**config.mk**
```make
export PLATFORM = asap7
export DESIGN_NAME = fifo_flops_push_credit_sync
export DESIGN_NICKNAME = d
export VERILOG_FILES = /design/src/rtl/fifo_flops_push_credit_sync.sv
export SDC_FILE = /design/constraint.sdc
export NUM_CORES = 1
export LEC_CHECK = 0
export BUFFER_PORTS_ARGS = -buffer_cell BUFx2_ASAP7_75t_R
export CORE_MARGIN = 1
export CORE_UTILIZATION = 30
export CORNER = BC
export DETAILED_ROUTE_END_ITERATION = 6
export GPL_TIMING_DRIVEN = 0
export SLEW_MARGIN = 20
export SYNTH_ARGS = -nofsm -noshare
export SYNTH_HDL_FRONTEND = slang
export SYNTH_SLANG_ARGS = --single-unit
```
**constraint.sdc**
```tcl
# times in ps, capacitances in fF
create_clock -name push_clk -period 360 [get_ports push_clk]
set_clock_uncertainty 15 [all_clocks]
set_input_delay 18 -clock push_clk [delete_from_list [all_inputs] [get_ports push_clk]]
set_output_delay 18 -clock push_clk [all_outputs]
set_load 0.5 [all_outputs]
```
**src/rtl/fifo_flops_push_credit_sync.sv**
```systemverilog
// Flop-based FIFO with a credit-returning push side and a show-ahead valid/ready pop side.
// The sender's credit counter is modelled locally so upstream logic can gate pushes on it.
module fifo_flops_push_credit_sync #(
    parameter int WIDTH = 8,
    parameter int DEPTH = 16,
    parameter int CNT_W = 5
) (
    input  logic             push_clk,
    input  logic             push_rst,
    input  logic             push_sender_in_reset,
    output logic             push_receiver_in_reset,
    input  logic             push_credit_stall,
    output logic             push_credit,
    input  logic             push_valid,
    input  logic [WIDTH-1:0] push_data,
    output logic             push_full,
    output logic [CNT_W-1:0] push_slots,
    input  logic [CNT_W-1:0] credit_initial_push,
    input  logic [CNT_W-1:0] credit_withhold_push,
    output logic [CNT_W-1:0] credit_count_push,
    output logic [CNT_W-1:0] credit_available_push,
    input  logic             pop_ready,
    output logic             pop_valid,
    output logic [WIDTH-1:0] pop_data,
    output logic             pop_empty,
    output logic [CNT_W-1:0] pop_items
);

    localparam int PTR_W = (DEPTH > 1) ? $clog2(DEPTH) : 1;
    localparam logic [PTR_W-1:0] LAST_PTR = PTR_W'(DEPTH - 1);
    localparam logic [CNT_W-1:0] DEPTH_CNT = CNT_W'(DEPTH);

    logic [WIDTH-1:0] mem [DEPTH];
    logic [PTR_W-1:0] wr_ptr;
    logic [PTR_W-1:0] rd_ptr;
    logic [CNT_W-1:0] occupancy;

    logic             push_accept;
    logic             pop_fire;
    logic             credit_ok;
    logic [CNT_W+1:0] credit_sum;

    assign push_full  = (occupancy == DEPTH_CNT);
    assign push_slots = DEPTH_CNT - occupancy;
    assign pop_empty  = (occupancy == '0);
    assign pop_items  = occupancy;
    assign pop_valid  = !pop_empty;
    assign pop_data   = mem[rd_ptr];

    // Pushes without a credit or into a full FIFO are sender errors and are silently dropped.
    assign push_accept = push_valid && (credit_count_push != '0) &&
                         (occupancy < DEPTH_CNT) && !push_rst;
    assign pop_fire    = pop_valid && pop_ready;

    // Credits in flight (held by sender, sitting in the FIFO, or on the wire) must stay below the budget.
    assign credit_sum = {2'b00, credit_count_push} + {2'b00, occupancy} +
                        (CNT_W + 2)'(push_credit);
    assign credit_ok  = !push_receiver_in_reset && !push_sender_in_reset &&
                        !push_credit_stall &&
                        (credit_sum < {2'b00, credit_initial_push});

    assign credit_available_push = (credit_count_push > credit_withhold_push) ?
                                   (credit_count_push - credit_withhold_push) : '0;

    always_ff @(posedge push_clk) begin
        if (push_accept) begin
            mem[wr_ptr] <= push_data;
        end
    end

    always_ff @(posedge push_clk) begin
        if (push_rst) begin
            push_receiver_in_reset <= 1'b1;
            push_credit            <= 1'b0;
            credit_count_push      <= '0;
            wr_ptr                 <= '0;
            rd_ptr                 <= '0;
            occupancy              <= '0;
        end else begin
            push_receiver_in_reset <= 1'b0;
            push_credit            <= credit_ok;

            case ({push_credit, push_accept})
                2'b10:   credit_count_push <= credit_count_push + 1'b1;
                2'b01:   credit_count_push <= credit_count_push - 1'b1;
                default: credit_count_push <= credit_count_push;
            endcase

            if (push_accept) begin
                wr_ptr <= (wr_ptr == LAST_PTR) ? '0 : wr_ptr + 1'b1;
            end
            if (pop_fire) begin
                rd_ptr <= (rd_ptr == LAST_PTR) ? '0 : rd_ptr + 1'b1;
            end

            case ({push_accept, pop_fire})
                2'b10:   occupancy <= occupancy + 1'b1;
                2'b01:   occupancy <= occupancy - 1'b1;
                default: occupancy <= occupancy;
            endcase
        end
    end

endmodule

```
# After elaboration in Yosys (flattened, before gate mapping)
# Memories as Yosys holds them, arrays and structs flattened. A register that Yosys moved wholly into a read port is not among the register bits.
# Cells that the tools add are included.
# classes
n_mul,0
bitwise_logic,0
n_eq_ne,7
n_shift,0
reduce_logical,16
n_mux,10
div,0
n_addsub,10
order_cmp,3
# ops
cell,count
case mux 5 bit (2 select lines),2
2-to-1 mux 4 bit,4
adder 5 x 1 -> 5 bit (second input constant),2
subtractor 5 x 1 -> 5 bit (second input constant),2
adder 4 x 1 -> 4 bit (second input constant),2
equality test 4 bit (second input constant),2
adder 6 x 1 -> 7 bit,1
logical AND 1 bit,7
< comparator 7 x 5 -> 1 bit,1
adder 5 x 5 -> 6 bit,1
equality test 5 bit (second input constant),1
> comparator 5 bit,1
zero test 1 bit,5
zero test 5 bit,1
< comparator 5 bit (second input constant),1
2-to-1 mux 5 bit,1
nonzero test 5 bit,1
subtractor 5 bit,1
subtractor 5 bit (first input constant),1
equality test 2 x 1 -> 1 bit (second input constant),2
equality test 2 bit (second input constant),2
nonzero test 2 bit,2
2-to-1 mux 1 bit,3
# word_totals
ramBits,128
ff_bits,20
memories,1
latch_bits,0
romBits,0
# memory_table
name,depth,word_bits,read_ports,rd_ports_with_merged_regs,wr,line,rtl
mem,16,8,1,1,1,33,logic [WIDTH-1:0] mem [DEPTH];

# Logic depth before layout (Yosys ltp)
# Gate-level depths: netlist (run 1).
# logic_depth
depth_word,6
mapped_depth,14

# Worst setup path after synthesis (run 1)
# No wires, ideal clock.
# synth_path
path_type,register to register
startpoint,register credit_count_push[2]
endpoint,register credit_count_push[3]
required_ps,329.9
slack_ps,19.3
arrival_time_ps,310.7
synth_period_minus_slack_ps,340.7
stages_incl_launch_ff,14
cell_sequence,DFFHQNx1 -> BUFx6f -> AND5x1 -> OR4x1 -> BUFx6f -> BUFx12f -> BUFx3 -> OR2x2 -> INVx1 -> FAx1 -> FAx1 -> OR3x1 -> AND3x1 -> OA21x2
# synth_between
elab_chain_len,6
word_cells_on_any_way,10
cone_classes,add/sub (2); eq/ne (2); mux (1); reduce/logical (5)
# synth_rtl
item,line,rtl
from (decl),20,"output logic [CNT_W-1:0] credit_count_push,"
from (signal assigned),84,2'b10: credit_count_push <= credit_count_push + 1'b1;
from (signal assigned),85,2'b01: credit_count_push <= credit_count_push - 1'b1;
from (signal assigned),86,default: credit_count_push <= credit_count_push;
nonzero test 5 bit,51,assign push_accept = push_valid && (credit_count_push != '0) &&
logical AND 1 bit (2 in series),51,
logical AND 1 bit,52,(occupancy < DEPTH_CNT) && !push_rst;
equality test 2 x 1 -> 1 bit / equality test 2 bit (equally long branches),83,"case ({push_credit, push_accept})"
case mux 5 bit (2 select lines) / nonzero test 2 bit (equally long branches),-,
# Parallel ways exist; a longest one is shown, timed or not.
# A chain may end at the register's enable or synchronous reset.

# Worst setup path after layout (run 1)
# layout_path
startpoint,register credit_count_push[2]
endpoint,"register occupancy[3], in the netlist pop_items[3]"
# layout_between
elab_chain_len,6
word_cells_on_any_way,8
cone_classes,eq/ne (2); mux (1); reduce/logical (5)
# layout_rtl
item,line,rtl
nonzero test 5 bit (*),51,
logical AND 1 bit (*) (2 in series),51,
logical AND 1 bit (*),52,
equality test 2 x 1 -> 1 bit / equality test 2 bit (equally long branches),96,"case ({push_accept, pop_fire})"
case mux 5 bit (2 select lines) / nonzero test 2 bit (equally long branches),-,
to (signal assigned),97,2'b10: occupancy <= occupancy + 1'b1;
to (signal assigned),98,2'b01: occupancy <= occupancy - 1'b1;
to (signal assigned),99,default: occupancy <= occupancy;
to (decl),36,logic [CNT_W-1:0] occupancy;
# Mark *: on every way between the ends. The rest lies on a longest branch, timed or not.

==> results of run 1 <==
-- area by class of cell --
type / instances / share of cell area (%)
flip-flops and latches: 152 / 33.2
plain buffers: 80 / 6.41
repair buffers: 107 / 5.87
clock buffers: 23 / 3.91
multi-input cells: 572 / 43.6
clock inverters: 9 / 0.787
well taps: 144 / 3.15
inverters: 94 / 3.09
-- worst paths after layout --
kind                                    end  slack (ps)  cells after the start
setup / recovery  pop_items[3]$_SDFFE_PP0P_          12                     14
setup reg to reg  pop_items[3]$_SDFFE_PP0P_          12                     14
hold / removal         mem[11][3]$_DFFE_PP_           1                      5
hold reg to reg        mem[10][0]$_DFFE_PP_          30                      2
-- report_power, final --
group          internal (mW)  total, mW  switching, mW
clock network          0.430      0.711          0.281
registers              0.771      0.842         0.0701
logic                  0.582       1.04          0.462
-- logic make-up (layout without fill, tap and decap cells) --
family | after synthesis | count (layout) | synth area share (%)
adders and majority gates | 16 | 16 | 2.46
and+or+nand+nor | 293 | 293 | 22.8
buffers and inverters | 174 | 313 | 11.0
DFF | 152 | 152 | 38.5
xor gates and xnor gates | 22 | 22 | 3.10
AOI/OAI and AO/OA | 241 | 241 | 22.1
-- per-stage QoR --
| step | hold slack [ps] | utilization, % | setup WS, ps | std cells | instance area (sq um) |
|---|---|---|---|---|---|
| after floorplan | -6.20 | - | 19.3 | 898 | 115 |
| after global placement | 10.9 | 32.5 | 2.06 | 1098 | 123 |
| after detailed placement | 10.7 | 32.5 | 0.962 | 1098 | 123 |
| after CTS | 1.35 | 35.1 | 4.16 | 1179 | 133 |
| after global routing | 0.837 | 35.1 | 3.08 | 1181 | 133 |
| final | 1.45 | 35.1 | 12.5 | 1181 | 133 |
-- cell usage in the layout (no fill, tap or decap), drive strengths merged, types with 8 or more instances in the layout --
cell,synthesis,final
AND2,10,10
AND3,18,18
AO21,24,24
BUF,80,210
DFFHQN,152,152
FA,10,10
INV,94,102
NAND2,193,193
NOR2,9,9
OA21,140,140
OA211,60,60
OAI21,12,12
OR2,11,11
OR3,25,25
OR4,8,8
OR5,9,9
XNOR2,16,16
-- worst register-to-register path: cells and delay by family (launching register included) --
family	cells	stage delay [ps]
AO/OA/AOI/OAI	2	17
adder cells (fa/ha/maj)	2	51
AND/OR/NAND/NOR	4	105
flip-flops	1	47
buffers and inverters	6	106
-- metal layers --
metal / GRT usage (%) / wire length (um) / up-vias
M1: - / - / 3181
M2: 16.1 / 1090 / 4537
M3: 14.4 / 1320 / 331
M4: 1.66 / 166 / 51
M5: 1.27 / 40 / 0
M6: 0 / 0 / 0
M7: 0 / 0 / -
-- flip-flops by register name (all words and copies together) (netlist names), named ones only --
name and count:
push_credit 1, push_receiver_in_reset 1, wr_ptr 4, pop_items 5
rd_ptr 4, credit_count_push 5, mem 128
-- what timing repair did --
item / 4_1_cts / 5_1_grt
setup buffers: 0 / 2
hold buffers: 49 / 0
resized for setup: 0 / 1
endpoints found under the hold margin: 144 / 0
endpoints found under the setup margin: 0 / 2
==> results, run 1 <==
- Compared with the post-synthesis result, the final layout area differs by 15.9%.
- For this run, the number of Yosys warnings is 1.
- The number of filler instances in the final layout is 1814.
- The top cell type by total area after synthesis is DFFHQNx1.
- The largest buffer count on any clock path is 2.
- The final hold violation count is 0.
- The source of the worst register-to-register timing path is credit_count_push[2]$_SDFFE_PP0P_.
- The total routing resource utilization after global routing is around 7%.
- The routability-driven placement congestion ratio is between 0.5 and 0.6.
- For this run, the leading register cell type out of synthesis is DFFHQNx1.
- The sequential share of the synthesized area is between 30% and 40%.
- After detailed routing, the number of remaining DRC violations is 0.
- The clock network latency to the later pin of the worst-skew pair is approximately 64 ps.
- The total area inside the core boundary comes to between 300 and 400 sq um.
- The post-route setup TNS is 0 ps.
- TritonCTS created 17 clock buffers.
- The total area of sequential cells is approximately 44 sq um.
- The worst setup path is launched from a register.
- The initial utilization of the core area, before any placement, comes to a little under a third.
- The net count after synthesis is slightly above 900.
- The floorplan step set the die width to around 22 um.
- The average footprint of a synthesized cell is ~0.13 sq um.
- The final number of max-transition violations was 0.
- Across the VDD grid, the largest voltage drop is ~4.6 mV.
- In the finished design, the share of the clock period the worst path needs comes to 96.5%.
- 0 antenna diodes ended up in the layout.
- The power density over the cells is about 20000 nW/um^2.
- For the pin with the worst max-slew slack, the measured transition is about 65 ps.
- After synthesis, the most frequently instantiated cells are NAND2x1 (193), DFFHQNx1 (152), OA21x2 (140).
- The final wirelength is 2.62 mm.
- In the final layout, the share of cells above drive strength 1 is ~45%.
- The clock tree synthesis step divided the H-tree into 4 levels.
- The synthesized instance count is 898.
- The average routed wire per standard cell is roughly 2.2 um.
- The clock root buffer master is BUFx4.
- The cell area after synthesis is ~120 sq um.
- The flow ran to the end, and the final reports show no timing, DRC or antenna violations.
- The first detailed-routing pass ran for 3 iterations.
- In this run the tightest slew margin relative to its limit is 79.6%.
- STA puts the critical path data arrival time at about 400 ps.
- The count of buffering cells on the critical path with inverters included is 6.
- The number of distinct standard cells referenced by the synthesized netlist is 32.
- The post-layout minimum cycle time is 348 ps.
- The die covers ~470 sq um.
- Pin placement for this block handled between 50 and 60 I/O pins.
- Power comes to roughly 2.6 mW.
- Across the run, the number of max-cap violations was 0.
- The worst setup path is of the reg -> reg kind.
- Entering global routing, the biggest net connects 17 pins.
- Synthesis inferred ~150 register bits.
- The synthesized design devotes to its leading area cell type 38.5% of total area.
- The kind of path behind the tightest hold check is in -> reg.
- Counting every sink on the clock net gives about 150.
- Summing over every cut layer, the via total after detailed routing is about 8.1k.
- For this run, the top clock speed supported by timing is roughly 2900 MHz.
- Of all nets on the critical path, the largest fanout is 10.
- The floorplan step set the die height to around 22 um.
- After synthesis, the cell types taking the most area are DFFHQNx1 (38%), NAND2x1 (15%), OA21x2 (12%).
- In the routed layout, each cell is associated on average with a via count of ~7.
- After clock tree synthesis, the clock-pin slew on the worst setup and hold paths is approximately 14 ps.
- TritonCTS built the clock tree.
- The net total in the final layout is about 1.1k.
- At the worst endpoint, the required time is approximately 400 ps.
- The analysis attributes to cell leakage a power of around 97 nW.
- Summing all multi-input logic gate instances after layout gives around 58 sq um.
- The via count of the first global-routing pass is between 7k and 8k.
- Setup violations remaining at the end of the flow were counted as 0.
- The global-route wire length before repair is approximately 4.0 mm.
- The critical path endpoint category is a register.
- Among all stages on the critical path, the largest delay is contributed by DFFHQNx2.
- The count of antenna-violating nets left after detailed routing is 0.
- The total of buffers placed on input and output ports is 56.
- Setup repair after global routing left no endpoint under its margin.
- The critical path goes through BUFx6f, AND5x1, OR4x1, BUFx6f, BUFx12f, BUFx3, AND3x1, FAx1, INVx1, FAx1, AND4x1, BUFx2, OAI21x1, AOI21x1.
- The most common cell in the synthesized netlist is NAND2x1.
- The placed wire-length estimate after detailed placement is between 1.5 and 2 mm.
- In this run, the number of DRC markers left after iteration 0 of detailed routing was roughly 120.
- The number of core rows is 72.
- The worst setup path startpoint is credit_count_push[2]$_SDFFE_PP0P_.
- The fraction of synthesis flops using an asynchronous set or reset pin is 0%.
- Global routing finished with a remaining overflow of 0.
- On the worst path, the slowest cell contributes a delay of ~47 ps.
- The start point of the worst min-delay path is push_data[3].
- The top cell family by delay on the critical path is buffers and inverters.
(Power assumes the default switching activity.)
==> run 2: changes to the inputs <==
Settings changed: BUFFER_PORTS_ARGS -buffer_cell BUFx2_ASAP7_75t_R to -buffer_cell BUFx4_ASAP7_75t_R, GPL_TIMING_DRIVEN 0 to not set, SKIP_LAST_GASP set to 1.
==> results, run 2 (synthesis gave the netlist of run 1 again) <==
- The run finished with clean final reports.
- The number of vias after detailed routing is roughly 7.6k.
- VDD sags by at most about 5.3 mV.
- The critical path starts at credit_count_push[1]$_SDFFE_PP0P_.
- The post-route setup TNS is 0 ps.
- In this run the cell area measured after placement is approximately 120 sq um.
- Once detailed placement completed, the half-perimeter wirelength came to approximately 1.5 mm.
- The final instance area is between 100 and 150 sq um.
- The maximum level of the CTS H-tree is 4.
- The final number of max-transition violations is 0.
- The internal power of the cells totals between 1.5 and 2 mW.
- The die boundary height is approximately 22 um.
- The final hold violation count was 0.
- The antenna diode count is 0.
- Setup violations remaining at the end of the flow were counted as 0.
- Setup repair after global routing left no endpoint under its margin.
- The timing endpoint of the critical path is credit_available_push[3].
- The die width is 21.6 um.
- The fraction of layout instances using a drive strength above 1 is approximately 40%.
- The global-route wire length before repair is around 3.6 mm.
- In this run the most critical hold path is launched from push_data[4].
- The critical path runs through a total of 8 cells.
- The number of core rows is 72.
- The count of routing violations after the opening detailed-route iteration is 159.
- The final cycle utilization of the critical path is 95.6%.
- Max-cap violations in this run came to 0.
- The total CTS buffers is 17.
- The total of buffers placed on input and output ports is 56.
- The proportion of total power due to net switching is between 20 and 30%.
- The net switching power is roughly 770 uW.
- The critical-path cell with the highest stage delay is DFFHQNx1.
- The setup check on the worst reg-to-reg path leaves a slack of around 34 ps.
- The combinational cell fraction of total power is just under 40%.
- The number of buffers and inverters on the critical path is 2.
- The critical path goes through INVx1, FAx1, FAx1, FAx1, OR2x2, MAJx2, NOR2x1, BUFx4.
- For this run, design rule violations remaining after detail routing come to 0.
- The clock network latency to the later pin of the worst-skew pair is 63 ps.
- Entering global routing, the biggest net connects 61 pins.
- The start-to-end type of the worst setup path is reg -> out.
- The area overhead of the layout relative to synthesis is 9.54%.
- Using the TritonRoute via totals, the vias-per-cell ratio works out to between 6 and 7.
- After layout, the minimum clock period comes to around 340 ps.
- The clock tree from TritonCTS is done.
- The analysis attributes to cell leakage a power of 85.0 nW.
- The largest buffer count on any clock path is 2.
- Summed over all layers, the global routing overflow is 0.
- The element type at the critical path start is a register.
- The clock transition time at the flip-flop clock pins of the worst setup and hold paths is between 10 and 15 ps.
- The net count of the finished layout is 970.
- The first-pass detailed-route iteration total is 4.
- The number of post-CTS setup repair buffers is 0.
- The critical path endpoint category is an output pin.
- The kind of path behind the tightest hold check is in -> reg.
- The die outline area is ~470 sq um.
- The worst relative slew slack is 57.5%.
- Of all nets on the critical path, the largest fanout is 5.
- STA puts the critical path data required time at between 300 and 400 ps.
- Pin placement for this block handled 57 I/O pins.
- For this design, the sink count on the clock tree is approximately 150.
- At the pin with the least slew margin, the transition time is between 100 and 150 ps.
- The largest incremental delay on the critical path is just over 50 ps.
- Counting flops per register, the top entry is mem.
- The worst reg2reg path depth is 12.
- The maximum clock frequency is between 2000 and 3000 MHz.
- In the layout the commonest cells are NAND2x1 (193), DFFHQNx1 (151), OA21x2 (140).
- The clock network accounts for between 20 and 30% of the total power.
- The worst register-to-register path ends at pop_items[3]$_SDFFE_PP0P_.
- Dividing the detail-routed wire length by the instance count gives 2.08 um.
- The detail route stage leaves a number of antenna-violating nets equal to 0.
- The final layout contains routed wiring with a total length of 2.28 mm.
- The routability-driven placement congestion ratio is between 0.5 and 0.6.
- The data arrival time of the critical path is about 310 ps.
- The cell occurring most often along the worst timing path is FAx1.
- In this design, the largest share of critical-path delay is due to adder cells.
- For this configuration, the core starts out at a cell density of 30.3%.
- The total routing resource utilization after global routing is ~6%.
- Per report_power, the sequential group accounts for roughly a third of the total.
- The core region is 380 sq um.
- The most common cell after layout, fill and taps aside is NAND2x1.
- The source of the worst register-to-register timing path is credit_count_push[0]$_SDFFE_PP0P_.
- The flip-flop count of the largest register, all copies and words added is between 100 and 150.
- In this run the power density over the cells is between 20000 and 25000 nW/um^2.
- The via count of the first global-routing pass was just under 7k.
- The tree is rooted in a BUFx4.
==> run 2: how the worst min path moves through the flow <==
stage,to,slack [ps],cells past startpoint
after floorplan,push_receiver_in_reset$_DFF_P_,-6,0
after global placement,push_receiver_in_reset$_DFF_P_,14,1
after detailed placement,push_receiver_in_reset$_DFF_P_,14,1
after CTS,rd_ptr[0]$_SDFFE_PP0P_,4,6
after global routing,mem[12][6]$_DFFE_PP_,4,4
final,mem[14][4]$_DFFE_PP_,5,4
==> run 2: layer usage <==
metal	wire, um	track usage [%]	up-vias
M1	-	-	3004
M2	972	14.2	4226
M3	1120	12.2	285
M4	140	1.51	51
M5	47	1.43	0
M6	0	0	0
M7	0	0	-
==> run 2: worst register-to-register path: cells and delay by family (launching register included) <==
kind,cells,stage delay [ps]
compound gates,2,14
fa+ha+maj,2,50
buf+inv,4,60
flops,1,55
simple gates,4,125
==> run 2: what timing repair did <==
item | 4_1_cts | 5_1_grt
endpoints found under the hold margin | 139 | 0
hold buffers | 34 | 0
gates resized for setup | 0 | 0
setup endpoints to repair | 0 | 0
==> run 2: power by group through the flow <==
| stage | Combinational (mW) | Clock [mW] | Sequential [mW] |
|---|---|---|---|
| after floorplan | 0.833 | 0 | 0.856 |
| after global placement | 0.997 | 0 | 0.892 |
| after detailed placement | 0.999 | 0 | 0.891 |
| after CTS | 1.02 | 0.741 | 0.871 |
| after global routing | 1.06 | 0.759 | 0.877 |
| final | 1.01 | 0.734 | 0.870 |
==> run 2: layout make-up <==
| type | count | area [sq um] |
|---|---|---|
| Fill cell | 1725 | 254 |
| Sequential cell | 152 | 44.3 |
| Clock inverter | 5 | 0.423 |
| Clock buffer | 27 | 5.92 |
| Inverter | 94 | 4.13 |
| Tap cell | 144 | 4.20 |
| Multi-Input combinational cell | 572 | 58.1 |
| Timing Repair Buffer | 99 | 8.98 |
==> run 2: through the flow <==
step                util (%)  worst slack [ps]  power [mW]  std cells  hold WS (ps)
global route            33.2              1.46        2.70       1093          4.06
global placement        30.9              51.6        1.89       1027          13.9
floorplan                  -              19.3        1.69        898         -6.20
finish                  33.2              15.8        2.62       1093          5.32
CTS                     33.2              11.0        2.63       1093          4.09
detailed placement      30.9              50.5        1.89       1027          13.7
==> run 3: changes to the inputs <==
Settings changed: CELL_PAD_IN_SITES_DETAIL_PLACEMENT set to 1, CELL_PAD_IN_SITES_GLOBAL_PLACEMENT set to 1, PLACE_DENSITY_LB_ADDON set to 0.1.
==> results, run 3 (synthesis gave the netlist of run 1 again) <==
- The run finished with clean final reports.
- The final instance area is between 100 and 150 sq um.
- The clock network latency to the later pin of the worst-skew pair is between 60 and 70 ps.
- The smallest clock period supported by the final layout is computed as between 300 and 400 ps.
- After layout, the design draws a total of between 2 and 3 mW.
- The min-delay analysis places its worst path in the category in -> reg.
- For the pin with the worst max-slew slack, the measured transition is between 100 and 150 ps.
- For this design, the sink count on the clock tree is approximately 150.
- The critical path in this run is classified as reg -> out.
- For this configuration, the core starts out at a cell density of a little under a third.
- The cell depth of the worst hold path is 4.
- The worst hold margin is between 4 and 5 ps.
- The worst hold path terminates at mem[13][3]$_DFFE_PP_.
- Detailed placement ended at an HPWL of 1.67 mm.
- The die outline area is roughly 470 sq um.
- In this run the remaining antenna-violating nets after routing total 0.
- In the layout the commonest cells are NAND2x1 (193), DFFHQNx1 (151), OA21x2 (140).
- After detailed routing, the average wire length per cell comes to approximately 2.4 um.
- Summed over all layers, the routed wires come to about 2.6 mm.
- The placed standard-cell area is roughly 120 sq um.
- Buffers inserted during clock tree synthesis total 17.
- The first global-routing pass estimated about 4.0 mm of wire.
- The die is 21.6 um tall.
- During placement, the flow inserted port buffers numbering 56.
- The via count of the first global-routing pass is 7099.
- The worst register-to-register path ends at pop_items[3]$_SDFFE_PP0P_.
- The flip-flop count of the largest register, all copies and words added is about 130.
- The area inside the core boundary is 380 sq um.
- The data arrival time of the critical path is ~310 ps.
- The post-route setup TNS is 0 ps.
- From synthesis to final layout, the design area changed by 10.2%.
- The floorplan step set the die width to between 20 and 25 um.
- The data required time at the worst endpoint is roughly 330 ps.
- The leakage power figure is between 80 and 90 nW.
- CTS placed an instance of BUFx4 at the clock tree root.
- The first TritonRoute pass finished after 3 iterations.
- Setup violations remaining at the end of the flow were counted as 0.
- The most common cell after layout, fill and taps aside is NAND2x1.
- The number of post-CTS setup repair buffers is 0.
- Global routing used ~7% of the available tracks.
- The layout has ~2.1k filler cells.
- During I/O placement, the number of pins put on the boundary was 57.
- TritonCTS built the clock tree.
- The final number of max-transition violations is 0.
- The worst reg2reg path depth is 12.
- The final cycle utilization of the critical path is between 90% and 100%.
- The routability-driven placement congestion ratio is about 0.53.
- For this run, design rule violations remaining after detail routing come to 0.
- The vias per cell is roughly 6.9.
- The fraction of layout instances using a drive strength above 1 is 40.4%.
- The maximum clock frequency is 2900 MHz.
- The floorplan has 72 rows.
- Clock-pin slew was measured on the worst setup and hold paths at 13 ps.
- The source of the worst register-to-register timing path is credit_count_push[1]$_SDFFE_PP0P_.
- The largest buffer count on any clock path is 2.
- The critical path endpoint category is an output pin.
- The antenna diode count is 0.
- mem holds more flip-flops than any other register.
- Summing over every cut layer, the via total after detailed routing is around 7.6k.
- The final hold violation count came to 0.
- For this run, the share of the core covered by cells in the final layout is 33.4%.
- CTS built an H-tree with a depth of 4.
- The final layout contains a little under 1k nets.
- Setup repair after global routing left no endpoint under its margin.
- The worst relative slew slack is ~58%.
- The element type at the critical path start is a register.
- In this run, the number of DRC markers left after iteration 0 of detailed routing was about 120.
- The power density over the cells is 21200 nW/um^2.
- The worst-case IR drop observed on VDD is 3.76 mV.
- Along the worst path, the maximum fanout reaches between 40 and 50.
- Setup slack on the worst reg-to-reg path comes out at about 32 ps.
- Max-cap violations in this run came to 0.
- Entering global routing, the biggest net connects approximately 60 pins.
- In this run the most critical hold path is launched from push_data[3].
- The total congestion overflow is 0.
[run 3: report_power, final]
part | internal (mW) | switching [mW]
sequential | 0.772 | 0.0856
combinational | 0.609 | 0.432
clock | 0.522 | 0.269
total | 1.90 | 0.787
[run 3: cell type report]
cell class / count / area (sq um) / area share, %
clock buffers: 28 / 6.52 / 5.14
clock inverters: 4 / 0.321 / 0.253
inverters: 94 / 4.14 / 3.26
multi-input cells: 572 / 58.1 / 45.8
flip-flops and latches: 152 / 44.3 / 34.9
well taps: 144 / 4.20 / 3.31
repair buffers: 101 / 9.21 / 7.26
[run 3: stage by stage]
step                      std cells  setup slack [ps]
after global routing           1095              5.34
after CTS                      1095              7.79
after detailed placement       1029              49.0
after floorplan                 898              19.3
final                          1095              15.7
after global placement         1029              52.1
[run 3: per-layer routing]
layer | track usage [%] | routed length, um | up-vias
M1 | - | - | 3010
M2 | 17.1 | 1230 | 4330
M3 | 14.0 | 1270 | 168
M4 | 1.89 | 96 | 49
M5 | 1.43 | 43 | 0
M6 | 0 | 0 | 0
M7 | 0 | 0 | -
[run 3: worst max-delay path: stages, from the launching register on]
cell      delay, ps
DFFHQNx2         67
BUFx6f           34
OA211x2          52
OR3x1            21
AND3x1           13
AO21x1           17
BUFx4            18
[run 3: worst max-delay path by stage]
stage	to	slack (ps)
after floorplan	credit_count_push[3]$_SDFFE_PP0P_	19
after global placement	mem[15][1]$_DFFE_PP_	52
after detailed placement	mem[15][2]$_DFFE_PP_	49
after CTS	credit_available_push[1]	8
after global routing	pop_data[3]	5
final	pop_data[7]	16
[run 3: what timing repair did]
| action | 4_1_cts | 5_1_grt |
|---|---|---|
| gates resized for setup | 0 | 1 |
| setup endpoints to repair | 0 | 4 |
| hold buffers | 34 | 0 |
| hold endpoints to repair | 139 | 0 |
